**src/rtl/game_sequencer_pkg.sv**
```systemverilog
// rtl/game_sequencer_pkg.sv - game flow state encoding and default frame counts
package vgaPkg;

  typedef enum logic [2:0] {
    ST_MENU  = 3'd0,
    ST_INTRO = 3'd1,
    ST_PLAY  = 3'd2,
    ST_PAUSE = 3'd3,
    ST_OVER  = 3'd4
  } game_state_t;

  localparam int INTRO_FRAMES_DEF = 120;
  localparam int OVER_FRAMES_DEF  = 180;

  // Frame counter width; never below one bit so a 1-frame phase still has a counter.
  function automatic int frame_cnt_width(input int a, input int b);
    int m;
    m = (a > b) ? a : b;
    return (m < 2) ? 1 : $clog2(m);
  endfunction

endpackage

```
**src/rtl/game_sequencer_if.sv**
```systemverilog
// rtl/game_sequencer_if.sv - game sequencer signal bundle; master is the game/timing side
interface game_sequencer_if;
  logic       vblnk;
  logic       start_btn;
  logic       pause_btn;
  logic       win;
  logic       lose;
  logic       start_game;
  logic       animation;
  logic       game_over;
  logic       result;
  logic       frame_tick;
  logic [2:0] state;

  modport master (
    output vblnk, start_btn, pause_btn, win, lose,
    input  start_game, animation, game_over, result, frame_tick, state
  );

  modport slave (
    input  vblnk, start_btn, pause_btn, win, lose,
    output start_game, animation, game_over, result, frame_tick, state
  );
endinterface

```
**src/rtl/game_sequencer_btn_edge_sync.sv**
```systemverilog
// rtl/game_sequencer_btn_edge_sync.sv - 2-flop synchronizer plus registered rising-edge pulse
module btn_edge_sync (
  input  logic clk,
  input  logic rst_n,
  input  logic btn,
  output logic pulse
);

  logic sync1_q, sync1_d;
  logic sync2_q, sync2_d;
  logic prev_q, prev_d;
  logic pulse_q, pulse_d;

  always_comb begin
    sync1_d = btn;
    sync2_d = sync1_q;
    prev_d  = sync2_q;
    pulse_d = sync2_q & ~prev_q;
  end

  always_ff @(posedge clk or negedge rst_n) begin
    if (!rst_n) begin
      sync1_q <= 1'b0;
      sync2_q <= 1'b0;
      prev_q  <= 1'b0;
      pulse_q <= 1'b0;
    end else begin
      sync1_q <= sync1_d;
      sync2_q <= sync2_d;
      prev_q  <= prev_d;
      pulse_q <= pulse_d;
    end
  end

  assign pulse = pulse_q;

endmodule

```
**src/rtl/game_sequencer.sv**
```systemverilog
// rtl/game_sequencer.sv - menu/intro/play/over flow paced by vblank frame ticks
// GAME_PAUSE_EN adds the PAUSE state and the pause button path.
module game_sequencer
  import vgaPkg::*;
#(
  parameter int INTRO_FRAMES = INTRO_FRAMES_DEF,
  parameter int OVER_FRAMES  = OVER_FRAMES_DEF
) (
  input  logic             clk,
  input  logic             rst,
  game_sequencer_if.slave  gs
);

  localparam int CNT_W = frame_cnt_width(INTRO_FRAMES, OVER_FRAMES);
  localparam logic [CNT_W-1:0] INTRO_LAST = CNT_W'(INTRO_FRAMES - 1);
  localparam logic [CNT_W-1:0] OVER_LAST  = CNT_W'(OVER_FRAMES - 1);

  logic start_p;
  logic pause_p;

  btn_edge_sync u_start_sync (
    .clk   (clk),
    .rst_n (rst),
    .btn   (gs.start_btn),
    .pulse (start_p)
  );

`ifdef GAME_PAUSE_EN
  btn_edge_sync u_pause_sync (
    .clk   (clk),
    .rst_n (rst),
    .btn   (gs.pause_btn),
    .pulse (pause_p)
  );
`else
  assign pause_p = 1'b0;
`endif

  game_state_t      state_q, state_d;
  logic [CNT_W-1:0] frame_cnt_q, frame_cnt_d;
  logic             result_q, result_d;
  logic             vblnk_q, vblnk_d;
  logic             frame_tick_q, frame_tick_d;
  logic             start_game_q, start_game_d;
  logic             animation_q, animation_d;
  logic             game_over_q, game_over_d;

  always_comb begin
    vblnk_d      = gs.vblnk;
    frame_tick_d = gs.vblnk & ~vblnk_q;
    state_d      = state_q;
    frame_cnt_d  = frame_cnt_q;
    result_d     = result_q;

    case (state_q)
      ST_MENU: begin
        if (start_p) begin
          state_d     = ST_INTRO;
          frame_cnt_d = '0;
        end
      end
      ST_INTRO: begin
        if (frame_tick_q) begin
          if (frame_cnt_q == INTRO_LAST) begin
            state_d     = ST_PLAY;
            frame_cnt_d = '0;
          end else begin
            frame_cnt_d = frame_cnt_q + 1'b1;
          end
        end
      end
      ST_PLAY: begin
        // lose dominates a simultaneous win
        if (gs.win || gs.lose) begin
          state_d     = ST_OVER;
          result_d    = ~gs.lose;
          frame_cnt_d = '0;
        end else if (pause_p) begin
          state_d = ST_PAUSE;
        end
      end
`ifdef GAME_PAUSE_EN
      ST_PAUSE: begin
        if (pause_p) begin
          state_d = ST_PLAY;
        end
      end
`endif
      ST_OVER: begin
        if (frame_tick_q) begin
          if (frame_cnt_q == OVER_LAST) begin
            state_d     = ST_MENU;
            frame_cnt_d = '0;
          end else begin
            frame_cnt_d = frame_cnt_q + 1'b1;
          end
        end
      end
      default: begin
        state_d     = ST_MENU;
        frame_cnt_d = '0;
      end
    endcase

    // Outputs decoded from the next state so they line up with state_q.
    start_game_d = (state_d != ST_MENU);
    animation_d  = (state_d == ST_INTRO);
    game_over_d  = (state_d == ST_OVER);
  end

  always_ff @(posedge clk or negedge rst) begin
    if (!rst) begin
      state_q      <= ST_MENU;
      frame_cnt_q  <= '0;
      result_q     <= 1'b0;
      vblnk_q      <= 1'b0;
      frame_tick_q <= 1'b0;
      start_game_q <= 1'b0;
      animation_q  <= 1'b0;
      game_over_q  <= 1'b0;
    end else begin
      state_q      <= state_d;
      frame_cnt_q  <= frame_cnt_d;
      result_q     <= result_d;
      vblnk_q      <= vblnk_d;
      frame_tick_q <= frame_tick_d;
      start_game_q <= start_game_d;
      animation_q  <= animation_d;
      game_over_q  <= game_over_d;
    end
  end

  assign gs.start_game = start_game_q;
  assign gs.animation  = animation_q;
  assign gs.game_over  = game_over_q;
  assign gs.result     = result_q;
  assign gs.frame_tick = frame_tick_q;
  assign gs.state      = state_q;

endmodule

```
**src/flat_wrapper.sv**
```systemverilog
// flat-port wrapper written by rule: the top's interface ports become plain ports
module game_sequencer_flat import vgaPkg::*;
#(
  parameter int INTRO_FRAMES = INTRO_FRAMES_DEF,
  parameter int OVER_FRAMES  = OVER_FRAMES_DEF
)
  (clk, rst, gs_vblnk, gs_start_btn, gs_pause_btn, gs_win, gs_lose, gs_start_game, gs_animation, gs_game_over, gs_result, gs_frame_tick, gs_state);
  game_sequencer_if gs_i ();
  input  logic clk;
  input  logic rst;
  input wire logic [$bits(gs_i.vblnk)-1:0] gs_vblnk;
  input wire logic [$bits(gs_i.start_btn)-1:0] gs_start_btn;
  input wire logic [$bits(gs_i.pause_btn)-1:0] gs_pause_btn;
  input wire logic [$bits(gs_i.win)-1:0] gs_win;
  input wire logic [$bits(gs_i.lose)-1:0] gs_lose;
  output wire logic [$bits(gs_i.start_game)-1:0] gs_start_game;
  output wire logic [$bits(gs_i.animation)-1:0] gs_animation;
  output wire logic [$bits(gs_i.game_over)-1:0] gs_game_over;
  output wire logic [$bits(gs_i.result)-1:0] gs_result;
  output wire logic [$bits(gs_i.frame_tick)-1:0] gs_frame_tick;
  output wire logic [$bits(gs_i.state)-1:0] gs_state;
  assign gs_i.vblnk = gs_vblnk;
  assign gs_i.start_btn = gs_start_btn;
  assign gs_i.pause_btn = gs_pause_btn;
  assign gs_i.win = gs_win;
  assign gs_i.lose = gs_lose;
  assign gs_start_game = gs_i.start_game;
  assign gs_animation = gs_i.animation;
  assign gs_game_over = gs_i.game_over;
  assign gs_result = gs_i.result;
  assign gs_frame_tick = gs_i.frame_tick;
  assign gs_state = gs_i.state;
  game_sequencer #(.INTRO_FRAMES(INTRO_FRAMES), .OVER_FRAMES(OVER_FRAMES)) u_core (.clk(clk), .rst(rst), .gs(gs_i));
endmodule
```
**config.mk**
```make
export PLATFORM = asap7
export DESIGN_NAME = game_sequencer_flat
export DESIGN_NICKNAME = d
export VERILOG_FILES = /design/src/rtl/game_sequencer_pkg.sv /design/src/rtl/game_sequencer_if.sv /design/src/rtl/game_sequencer_btn_edge_sync.sv /design/src/rtl/game_sequencer.sv /design/src/flat_wrapper.sv
export SDC_FILE = /design/constraint.sdc
export NUM_CORES = 1
export LEC_CHECK = 0
export BUFFER_PORTS_ARGS = -buffer_cell BUFx2_ASAP7_75t_R
export CAP_MARGIN = 40
export CELL_PAD_IN_SITES_DETAIL_PLACEMENT = 0
export CELL_PAD_IN_SITES_GLOBAL_PLACEMENT = 1
export CORE_ASPECT_RATIO = 0.6
export CORE_MARGIN = 1.5
export CORE_UTILIZATION = 37
export CORNER = BC
export CTS_CLUSTER_DIAMETER = 25
export DETAILED_ROUTE_END_ITERATION = 16
export PLACE_DENSITY = 0.63
export SYNTH_ARGS = -nofsm -noshare
export SYNTH_HDL_FRONTEND = slang
export SYNTH_SLANG_ARGS = --single-unit
```
**constraint.sdc**
```tcl
# times in ps, capacitances in fF
create_clock -name clk -period 240 [get_ports clk]
set_input_delay 48 -clock clk [delete_from_list [all_inputs] [get_ports clk]]
set_output_delay 48 -clock clk [all_outputs]
set_load 1 [all_outputs]
```
==> flow_metrics.env, run 1 <==
export IMPL_status="complete, no violations"
export IMPL_antenna_left=0
export IMPL_p_comb_share_pct=39.7
export IMPL_core_area_um2=40.4
export IMPL_grt_pass1_vias=1014
export IMPL_drc=0
export IMPL_route_m4_wl_um=32
export IMPL_start_kind="flip-flop"
export IMPL_yosys_cell_types_count=32
export IMPL_clk_latency_ps=34
export IMPL_fin_setup_tns_ps=0
export IMPL_dp_hpwl_um=223
export IMPL_syn_inst=107
export IMPL_insertedDiodeCount=0
export IMPL_die_h_um=8.01
export IMPL_worst_pin_slew_ps=66.8
export IMPL_fmax_mhz=5010
export IMPL_whs_ps=10.3
export IMPL_dpl_cell_area_um2=18.0
export IMPL_post_cts_resized=0
export IMPL_hold_viol=0
export IMPL_overflow=0
export IMPL_drt_iter0_drc=9
export IMPL_cp_slowest_cell="DFFASRHQNx1"
export IMPL_syn_cell_area_um2=15.5
export IMPL_setup_viol=0
export IMPL_ir_drop_v=0.00304
export IMPL_route_m3_wl_um=125
export IMPL_intPower_uw=195
export IMPL_cp_arrival_ps=221
export IMPL_cts_made_buffers=3
export IMPL_cp_end_kind="flip-flop"
export IMPL_crit_path_cell_trace="OR3x1 -> AOI21x1 -> AO221x2 -> OA211x2"
export IMPL_grt_pass1_wl_um=494
export IMPL_p_leak_nw=8.92
export IMPL_cts_root_buf="BUFx2"
export IMPL_grt_total_usage_pct=4.17
export IMPL_p_sw_uw=129
export IMPL_row_count=18
export IMPL_gp_congestion=0.524
export IMPL_fin_worst_skew_ps=2.85
export IMPL_p_clk_share_pct=18.4
export IMPL_layout_common_cells="19 x DFFASRHQNx1, 19 x TIEHIx1, 17 x BUFx2, 15 x INVx1, 9 x AO21x1"
export IMPL_htreeDepth=1
export IMPL_crit_buf_inv=0
export IMPL_firstDrtPassIters=3
export IMPL_period_minus_slack_ps=200
export IMPL_clkTransAtPathRegs_ps=25
export IMPL_drv_slew=0
export IMPL_wl_per_cell_um=1.69
export IMPL_wirelength_um=296
export IMPL_nets=147
export IMPL_via_count=1139
export IMPL_drv_cap=0
export IMPL_grt_max_degree=20
export IMPL_start_util_pct=38.3
export IMPL_wirelength_m2_um=130
export IMPL_yosys_warnings=1
export IMPL_io_pins=15
export IMPL_async_reset_ff_share_pct=100
export IMPL_design_area_um2=18.3
export IMPL_synthTopCellsByArea="DFFASRHQNx1 46%, OA211x2 5.3%, AO21x1 5.1%"
export IMPL_num_fill_cells=227
export IMPL_viasPerCell=6.51
export IMPL_ctsLongestPathBuffers=2
export IMPL_post_cts_setup_buffers=0
export IMPL_critPathKind="flip-flop to flip-flop"
export IMPL_cp_top_family="compound AO/OA/AOI/OAI gates"
export IMPL_finalPower_uw=324
export IMPL_synth_main_ff_cell="DFFASRHQNx1"
export IMPL_die_w_um=11.4
export IMPL_syn_to_final_growth_pct=18.0
export IMPL_cts_tree="done"
export IMPL_seq_power_share_pct=41.8
export IMPL_relSlewSlack_pct=79.1
export IMPL_yosys_area_top_type="DFFASRHQNx1"
export IMPL_switching_share_pct=39.7
export IMPL_ys_seq_area_share_pct=46.5
export IMPL_holdBufCountCts=0
export IMPL_period_share_pct=83.2
export IMPL_crit_required_ps=261
export IMPL_rsz0062_at_grt="no"
export IMPL_final_layout_size_suffix_gt1_share_pct=33.1
export IMPL_synth_seq_cells=19
export IMPL_yosysTopAreaCellShare_pct=46.5
export IMPL_max_stage_delay_ps=69
export IMPL_die_area_um2=91.0
export IMPL_port_buffer_count=13
export IMPL_cellPowerDensity_nw_per_um2=17700
export IMPL_critPathMaxFanout=11
export IMPL_clock_sinks=19
export IMPL_hp_class="primary input to flip-flop"
export IMPL_avgSynthCellArea_um2=0.145
flip-flops by register name, indices dropped and copies added, names as in the netlist:
signal,count
u_core.u_start_sync.prev_q,1
u_core.u_start_sync.pulse,1
u_core.frame_cnt_q,8
u_core.vblnk_q,1
u_core.gs.start_game,1
u_core.u_start_sync.prev_d,1
u_core.gs.frame_tick,1
u_core.gs.game_over,1
u_core.u_start_sync.sync1_q,1
u_core.gs.state,2
u_core.gs.result,1
cell usage after synthesis, types with 2 or more instances:
| library cell | n |
|---|---|
| DFFASRHQNx1 | 19 |
| INVx1 | 15 |
| AO21x1 | 9 |
| AND2x2 | 7 |
| OA211x2 | 7 |
| OR4x1 | 7 |
| NAND2x1 | 5 |
| AND3x1 | 3 |
| OA21x2 | 3 |
| OR3x1 | 3 |
| OR5x1 | 3 |
| AOI211x1 | 2 |
| AOI21x1 | 2 |
| BUFx2 | 2 |
| INVx2 | 2 |
| OAI21x1 | 2 |
power by group through the flow:
stage	logic (mW)	clock network [mW]	registers, mW
after global routing	0.135	0.0648	0.137
final	0.129	0.0597	0.136
after floorplan	0.108	0	0.134
after global placement	0.129	0	0.138
after CTS	0.129	0.0619	0.135
after detailed placement	0.129	0	0.138
worst reg2reg max path: stages (launching register included):
cell and delay, ps:
DFFASRHQNx1 69, OR3x1 31, AOI21x1 33, AO221x2 33
OA211x2 22
cell type report:
class / instances / area [um^2] / share of cell area (%)
tie cells: 19 / 0.831 / 4.55
flip-flops and latches: 19 / 7.20 / 39.4
clock buffers: 4 / 0.292 / 1.59
well taps: 36 / 1.05 / 5.74
inverters: 17 / 0.773 / 4.23
repair buffers: 13 / 0.948 / 5.18
multi-input cells: 67 / 7.19 / 39.3
per-layer routing:
layer	global-route usage [%]	share of wire, %	up-vias
M7	0	0	-
M3	6.60	42	81
M4	1.84	11	6
M5	1.22	2.4	0
M6	0	0	0
M2	11.0	44	628
M1	-	-	424
through the flow:
| stage | setup WS (ps) | std cells | utilization (%) |
|---|---|---|---|
| 2_1_floorplan | 67.0 | 125 | - |
| 3_3_place_gp | 46.1 | 171 | 44.5 |
| 3_5_place_dp | 46.4 | 171 | 44.5 |
| 4_1_cts | 41.7 | 175 | 45.2 |
| 5_1_grt | 32.3 | 175 | 45.2 |
| 6_report | 40.4 | 175 | 45.2 |
kinds of logic after synthesis:
logic type | count (synthesis) | share of synthesized area (%)
and+or+nand+nor | 36 | 22.9
DFF | 19 | 46.5
buffers and inverters | 20 | 6.87
AOI/OAI and AO/OA | 30 | 22.5
other | 1 | 0.282
xor gates and xnor gates | 1 | 1.03
worst paths after layout:
path,slack [ps],cells after the start,start,endpoint
worst min-delay path,10,1,gs_start_btn,u_core.u_start_sync.sync1_q
worst max register to register,40,4,u_core.gs.state[1],u_core.frame_cnt_q[7]
worst min register to register,32,1,u_core.u_start_sync.sync1_q,u_core.u_start_sync.prev_d
worst max-delay path,40,4,u_core.gs.state[1],u_core.frame_cnt_q[7]
min in group asynchronous,17,1,rst,u_core.frame_cnt_q[5]
max in group asynchronous,206,1,rst,u_core.u_start_sync.sync1_q
Note: power is estimated with default switching activity, not from simulation.
==> run 2, diff against run 1 <==
==> constraint.sdc (replaced) <==
# times in ps, capacitances in fF
create_clock -name clk -period 210 [get_ports clk]
set_input_delay 42 -clock clk [delete_from_list [all_inputs] [get_ports clk]]
set_output_delay 42 -clock clk [all_outputs]
set_load 1 [all_outputs]
==> flow_metrics.env, run 2 (synthesis results as in run 1) <==
export IMPL_row_count=18
export IMPL_ff2ff_setup_slack_ps=27
export IMPL_insertedDiodeCount=0
export IMPL_worst_pin_slew_ps=63.9
export IMPL_crit_buf_inv=3
export IMPL_cellPowerDensity_nw_per_um2=21700
export IMPL_wl_per_cell_um=1.69
export IMPL_via_count=1149
export IMPL_critPathMaxFanout=7
export IMPL_clk_latency_ps=35
export IMPL_setup_viol=0
export IMPL_cts_made_buffers=3
export IMPL_final_seq_area_um2=7.20
export IMPL_die_area_um2=91.0
export IMPL_core_area_um2=40.4
export IMPL_start_util_pct=38.3
export IMPL_multiInputGateArea_um2=7.19
export IMPL_fin_worst_skew_ps=3.33
export IMPL_reg2regPathDepth=4
export IMPL_worst_path_stages=3
export IMPL_period_share_pct=87.9
export IMPL_relSlewSlack_pct=80.0
export IMPL_firstDrtPassIters=4
export IMPL_clock_sinks=19
export IMPL_regMostFlops="u_core.frame_cnt_q"
export IMPL_viasPerCell=6.42
export IMPL_grt_max_degree=20
export IMPL_clkTransAtPathRegs_ps=26
export IMPL_num_fill_cells=229
export IMPL_grt_total_usage_pct=4.26
export IMPL_wirelength_um=302
export IMPL_die_w_um=11.4
export IMPL_crit_path_cell_trace="BUFx3 -> INVx1 -> BUFx2"
export IMPL_crit_end="gs_state[1]"
export IMPL_ir_drop_v=0.00461
export IMPL_fin_setup_tns_ps=0
export IMPL_io_pins=15
export IMPL_cts_tree="done"
export IMPL_start_kind="flip-flop"
export IMPL_cp_end_kind="primary output"
export IMPL_antenna_left=0
export IMPL_fmax_mhz=5420
export IMPL_reg2reg_to="u_core.frame_cnt_q[5]"
export IMPL_critPathKind="flip-flop to primary output"
export IMPL_largest_reg_flops=8
export IMPL_htreeDepth=1
export IMPL_hp_class="primary input to flip-flop"
export IMPL_cp_slowest_cell="DFFASRHQNx1"
export IMPL_layout_common_cells="19 x DFFASRHQNx1, 19 x TIEHIx1, 16 x BUFx2, 15 x INVx1, 9 x AO21x1"
export IMPL_die_h_um=8.01
export IMPL_syn_to_final_growth_pct=21.3
export IMPL_final_layout_size_suffix_gt1_share_pct=35.0
export IMPL_ctsLongestPathBuffers=2
export IMPL_overflow=0
export IMPL_drv_cap=0
export IMPL_p_leak_nw=9.59
export IMPL_period_minus_slack_ps=184
export IMPL_max_stage_delay_ps=60
export IMPL_whs_ps=3.76
export IMPL_nets=151
export IMPL_port_buffer_count=13
export IMPL_dp_hpwl_um=236
export IMPL_post_cts_setup_buffers=0
export IMPL_drc=0
export IMPL_status="complete, no violations"
export IMPL_rsz0062_at_grt="no"
export IMPL_hold_depth=1
export IMPL_cp_top_family="flip-flops"
export IMPL_gp_congestion=0.541
export IMPL_cts_root_buf="BUFx2"
export IMPL_rr_startpoint="u_core.frame_cnt_q[0]"
export IMPL_post_route_util_pct=46.5
export IMPL_crit_path_start="u_core.gs.state[1]"
export IMPL_grt_pass1_wl_um=487
export IMPL_drv_slew=0
export IMPL_crit_required_ps=168
export IMPL_holdBufCountCts=0
export IMPL_drt_iter0_drc=52
export IMPL_hold_viol=0
export IMPL_post_cts_resized=0
export IMPL_grt_pass1_vias=1012
export IMPL_cp_arrival_ps=142
[run 2: changes by cell type in the layout (fill, tap and decap cells not counted)]
cell    change
BUFx12      +1
BUFx2       -1
BUFx3       +4
[run 2: routing by layer]
metal / wire length (um) / vias up / GRT usage [%] / share of wire (%)
M7: 0 / - / 0 / 0
M6: 0 / 0 / 0 / 0
M1: - / 432 / - / -
M4: 33 / 8 / 2.02 / 11
M3: 126 / 72 / 6.73 / 42
M2: 134 / 637 / 11.0 / 44
M5: 7 / 0 / 1.49 / 2.3
[run 2: area by class of cell]
type | instances | share of cell area (%)
Tie cell | 19 | 4.42
Inverter | 17 | 4.11
Sequential cell | 19 | 38.3
Clock buffer | 4 | 2.40
Timing Repair Buffer | 17 | 6.90
Multi-Input combinational cell | 67 | 38.2
Tap cell | 36 | 5.59
[run 2: power by group]
group	leakage [nW]	internal [mW]	switching (mW)
clock	0.359	0.0517	0.0455
sequential	2.10	0.128	0.0221
combinational	7.13	0.0761	0.0837
[run 2: worst min path at each step]
| stage | startpoint | to | slack (ps) |
|---|---|---|---|
| 6_report | gs_start_btn | u_core.u_start_sync.sync1_q | 4 |
| 5_1_grt | gs_start_btn | u_core.u_start_sync.sync1_q | 0.9 |
| 4_1_cts | gs_start_btn | u_core.u_start_sync.sync1_q | 3 |
| 3_5_place_dp | u_core.u_start_sync.sync1_q | u_core.u_start_sync.prev_d | 33 |
| 3_3_place_gp | u_core.u_start_sync.sync1_q | u_core.u_start_sync.prev_d | 31 |
| 2_1_floorplan | rst | u_core.frame_cnt_q[0] | 25 |
[run 2: through the flow]
stage / worst slack (ps) / cells / power (mW) / instance area (um^2)
CTS: 24.5 / 179 / 0.408 / 18.8
global placement: 31.1 / 175 / 0.312 / 18.3
finish: 25.5 / 179 / 0.407 / 18.8
global route: 19.5 / 179 / 0.422 / 18.8
detailed placement: 31.2 / 175 / 0.313 / 18.3
floorplan: 37.0 / 125 / 0.277 / 16.3
==> run 3, diff against run 2 <==
--- a/config.mk
+++ b/config.mk
@@ -7,15 +7,13 @@
 export LEC_CHECK = 0
 export BUFFER_PORTS_ARGS = -buffer_cell BUFx2_ASAP7_75t_R
 export CAP_MARGIN = 40
-export CELL_PAD_IN_SITES_DETAIL_PLACEMENT = 0
-export CELL_PAD_IN_SITES_GLOBAL_PLACEMENT = 1
 export CORE_ASPECT_RATIO = 0.6
 export CORE_MARGIN = 1.5
 export CORE_UTILIZATION = 37
 export CORNER = BC
 export CTS_CLUSTER_DIAMETER = 25
 export DETAILED_ROUTE_END_ITERATION = 16
-export PLACE_DENSITY = 0.63
+export PLACE_DENSITY = 0.53
 export SYNTH_ARGS = -nofsm -noshare
 export SYNTH_HDL_FRONTEND = slang
 export SYNTH_SLANG_ARGS = --single-unit
==> flow_metrics.env, run 3 (synthesis results as in run 1) <==
export IMPL_die_area_um2=91.0
export IMPL_clkTransAtPathRegs_ps=26
export IMPL_cp_arrival_ps=142
export IMPL_viasPerCell=6.38
export IMPL_syn_to_final_growth_pct=21.3
export IMPL_overflow=0
export IMPL_rsz0062_at_grt="no"
export IMPL_ctsLongestPathBuffers=2
export IMPL_io_pins=15
export IMPL_firstDrtPassIters=2
export IMPL_antenna_left=0
export IMPL_pre_cts_ws_ps=29.5
export IMPL_row_count=18
export IMPL_grt_max_degree=20
export IMPL_worst_pin_slew_ps=62.1
export IMPL_grt_pass1_wl_um=497
export IMPL_status="complete, no violations"
export IMPL_crit_required_ps=168
export IMPL_port_buffer_count=13
export IMPL_post_cts_setup_buffers=0
export IMPL_drv_cap=0
export IMPL_fin_setup_tns_ps=0
export IMPL_start_util_pct=38.3
export IMPL_cellPowerDensity_nw_per_um2=21700
export IMPL_instances_no_fill=179
export IMPL_drt_iter0_drc=37
export IMPL_drv_slew=0
export IMPL_finalPower_uw=408
export IMPL_setup_viol=0
export IMPL_route_m4_wl_um=32
export IMPL_clk_latency_ps=35
export IMPL_relSlewSlack_pct=80.6
export IMPL_drc=0
export IMPL_final_layout_size_suffix_gt1_share_pct=35.0
export IMPL_clock_sinks=19
export IMPL_wirelength_m2_um=137
export IMPL_highest_layer="M5"
export IMPL_wl_per_cell_um=1.69
export IMPL_hold_viol=0
export IMPL_insertedDiodeCount=0
export IMPL_via_count=1142
export IMPL_die_h_um=8.01
export IMPL_start_kind="flip-flop"
export IMPL_period_share_pct=87.6
export IMPL_core_area_um2=40.4
export IMPL_holdBufCountCts=0
export IMPL_cts_root_buf="BUFx2"
export IMPL_grt_total_usage_pct=4.21
export IMPL_dp_cells=175
export IMPL_route_m3_wl_um=127
export IMPL_post_cts_resized=0
export IMPL_die_w_um=11.4
export IMPL_fmax_mhz=5440
export IMPL_regMostFlops="u_core.frame_cnt_q"
export IMPL_ir_drop_v=0.00577
export IMPL_layout_common_cells="19 x DFFASRHQNx1, 19 x TIEHIx1, 16 x BUFx2, 15 x INVx1, 9 x AO21x1"
export IMPL_cp_end_kind="primary output"
export IMPL_hp_class="primary input to flip-flop"
export IMPL_critPathMaxFanout=7
export IMPL_worst_slack_ps=26.1
export IMPL_critPathKind="flip-flop to primary output"
export IMPL_fin_worst_skew_ps=2.92
export IMPL_gp_congestion=0.528
export IMPL_dp_hpwl_um=227
export IMPL_period_minus_slack_ps=184
export IMPL_cts_made_buffers=3
export IMPL_cts_tree="done"
export IMPL_nets=151
export IMPL_p_leak_nw=9.59
export IMPL_post_route_util_pct=46.5
export IMPL_htreeDepth=1
export IMPL_largest_reg_flops=8
export IMPL_grt_pass1_vias=1021
export IMPL_wirelength_um=303
-- run 3: cell counts in the layout (fill, tap and decap cells not counted) --
No cell type changed its count.
-- run 3: area by class of cell --
cell class / instances / area [um^2]
tap: 36 / 1.05
clock buffer: 4 / 0.452
multi-input combinational: 67 / 7.19
tie: 19 / 0.831
sequential: 19 / 7.20
timing repair buffer: 17 / 1.30
inverter: 17 / 0.773
fill: 215 / 21.6
-- run 3: where the power goes --
part	total, mW	switching (mW)	internal (mW)
logic	0.160	0.0838	0.0761
clock network	0.0973	0.0456	0.0516
registers	0.150	0.0222	0.128
total	0.408	0.152	0.256
-- run 3: final timing paths --
check	startpoint	cells past startpoint	slack, ps	end
max	u_core.gs.state[1]	3	26	gs_state[1]
min	gs_start_btn	1	3	u_core.u_start_sync.sync1_q
max reg2reg	u_core.frame_cnt_q[0]	4	27	u_core.frame_cnt_q[3]
min reg2reg	u_core.u_start_sync.sync1_q	1	31	u_core.u_start_sync.prev_d
max in group asynchronous	rst	1	185	u_core.u_start_sync.prev_d
min in group asynchronous	rst	1	11	u_core.frame_cnt_q[3]
-- run 3: metrics by stage --
| step | instance area [um^2] | hold slack, ps |
|---|---|---|
| finish | 18.8 | 2.97 |
| global route | 18.8 | 0.760 |
| CTS | 18.8 | 2.31 |
| detailed placement | 18.3 | 31.1 |
| global placement | 18.3 | 31.2 |
| floorplan | 16.3 | 25.1 |
-- run 3: worst max-delay path: stages (launching register included) --
cell and delay [ps]:
DFFASRHQNx1 60, BUFx3 24, INVx1 8, BUFx2 14
-- run 3: routing by layer --
layer / up-vias / track usage [%]
M1: 432 / -
M3: 59 / 6.60
M7: - / 0
M5: 0 / 1.13
M6: 0 / 0
M2: 645 / 11.3
M4: 6 / 1.89
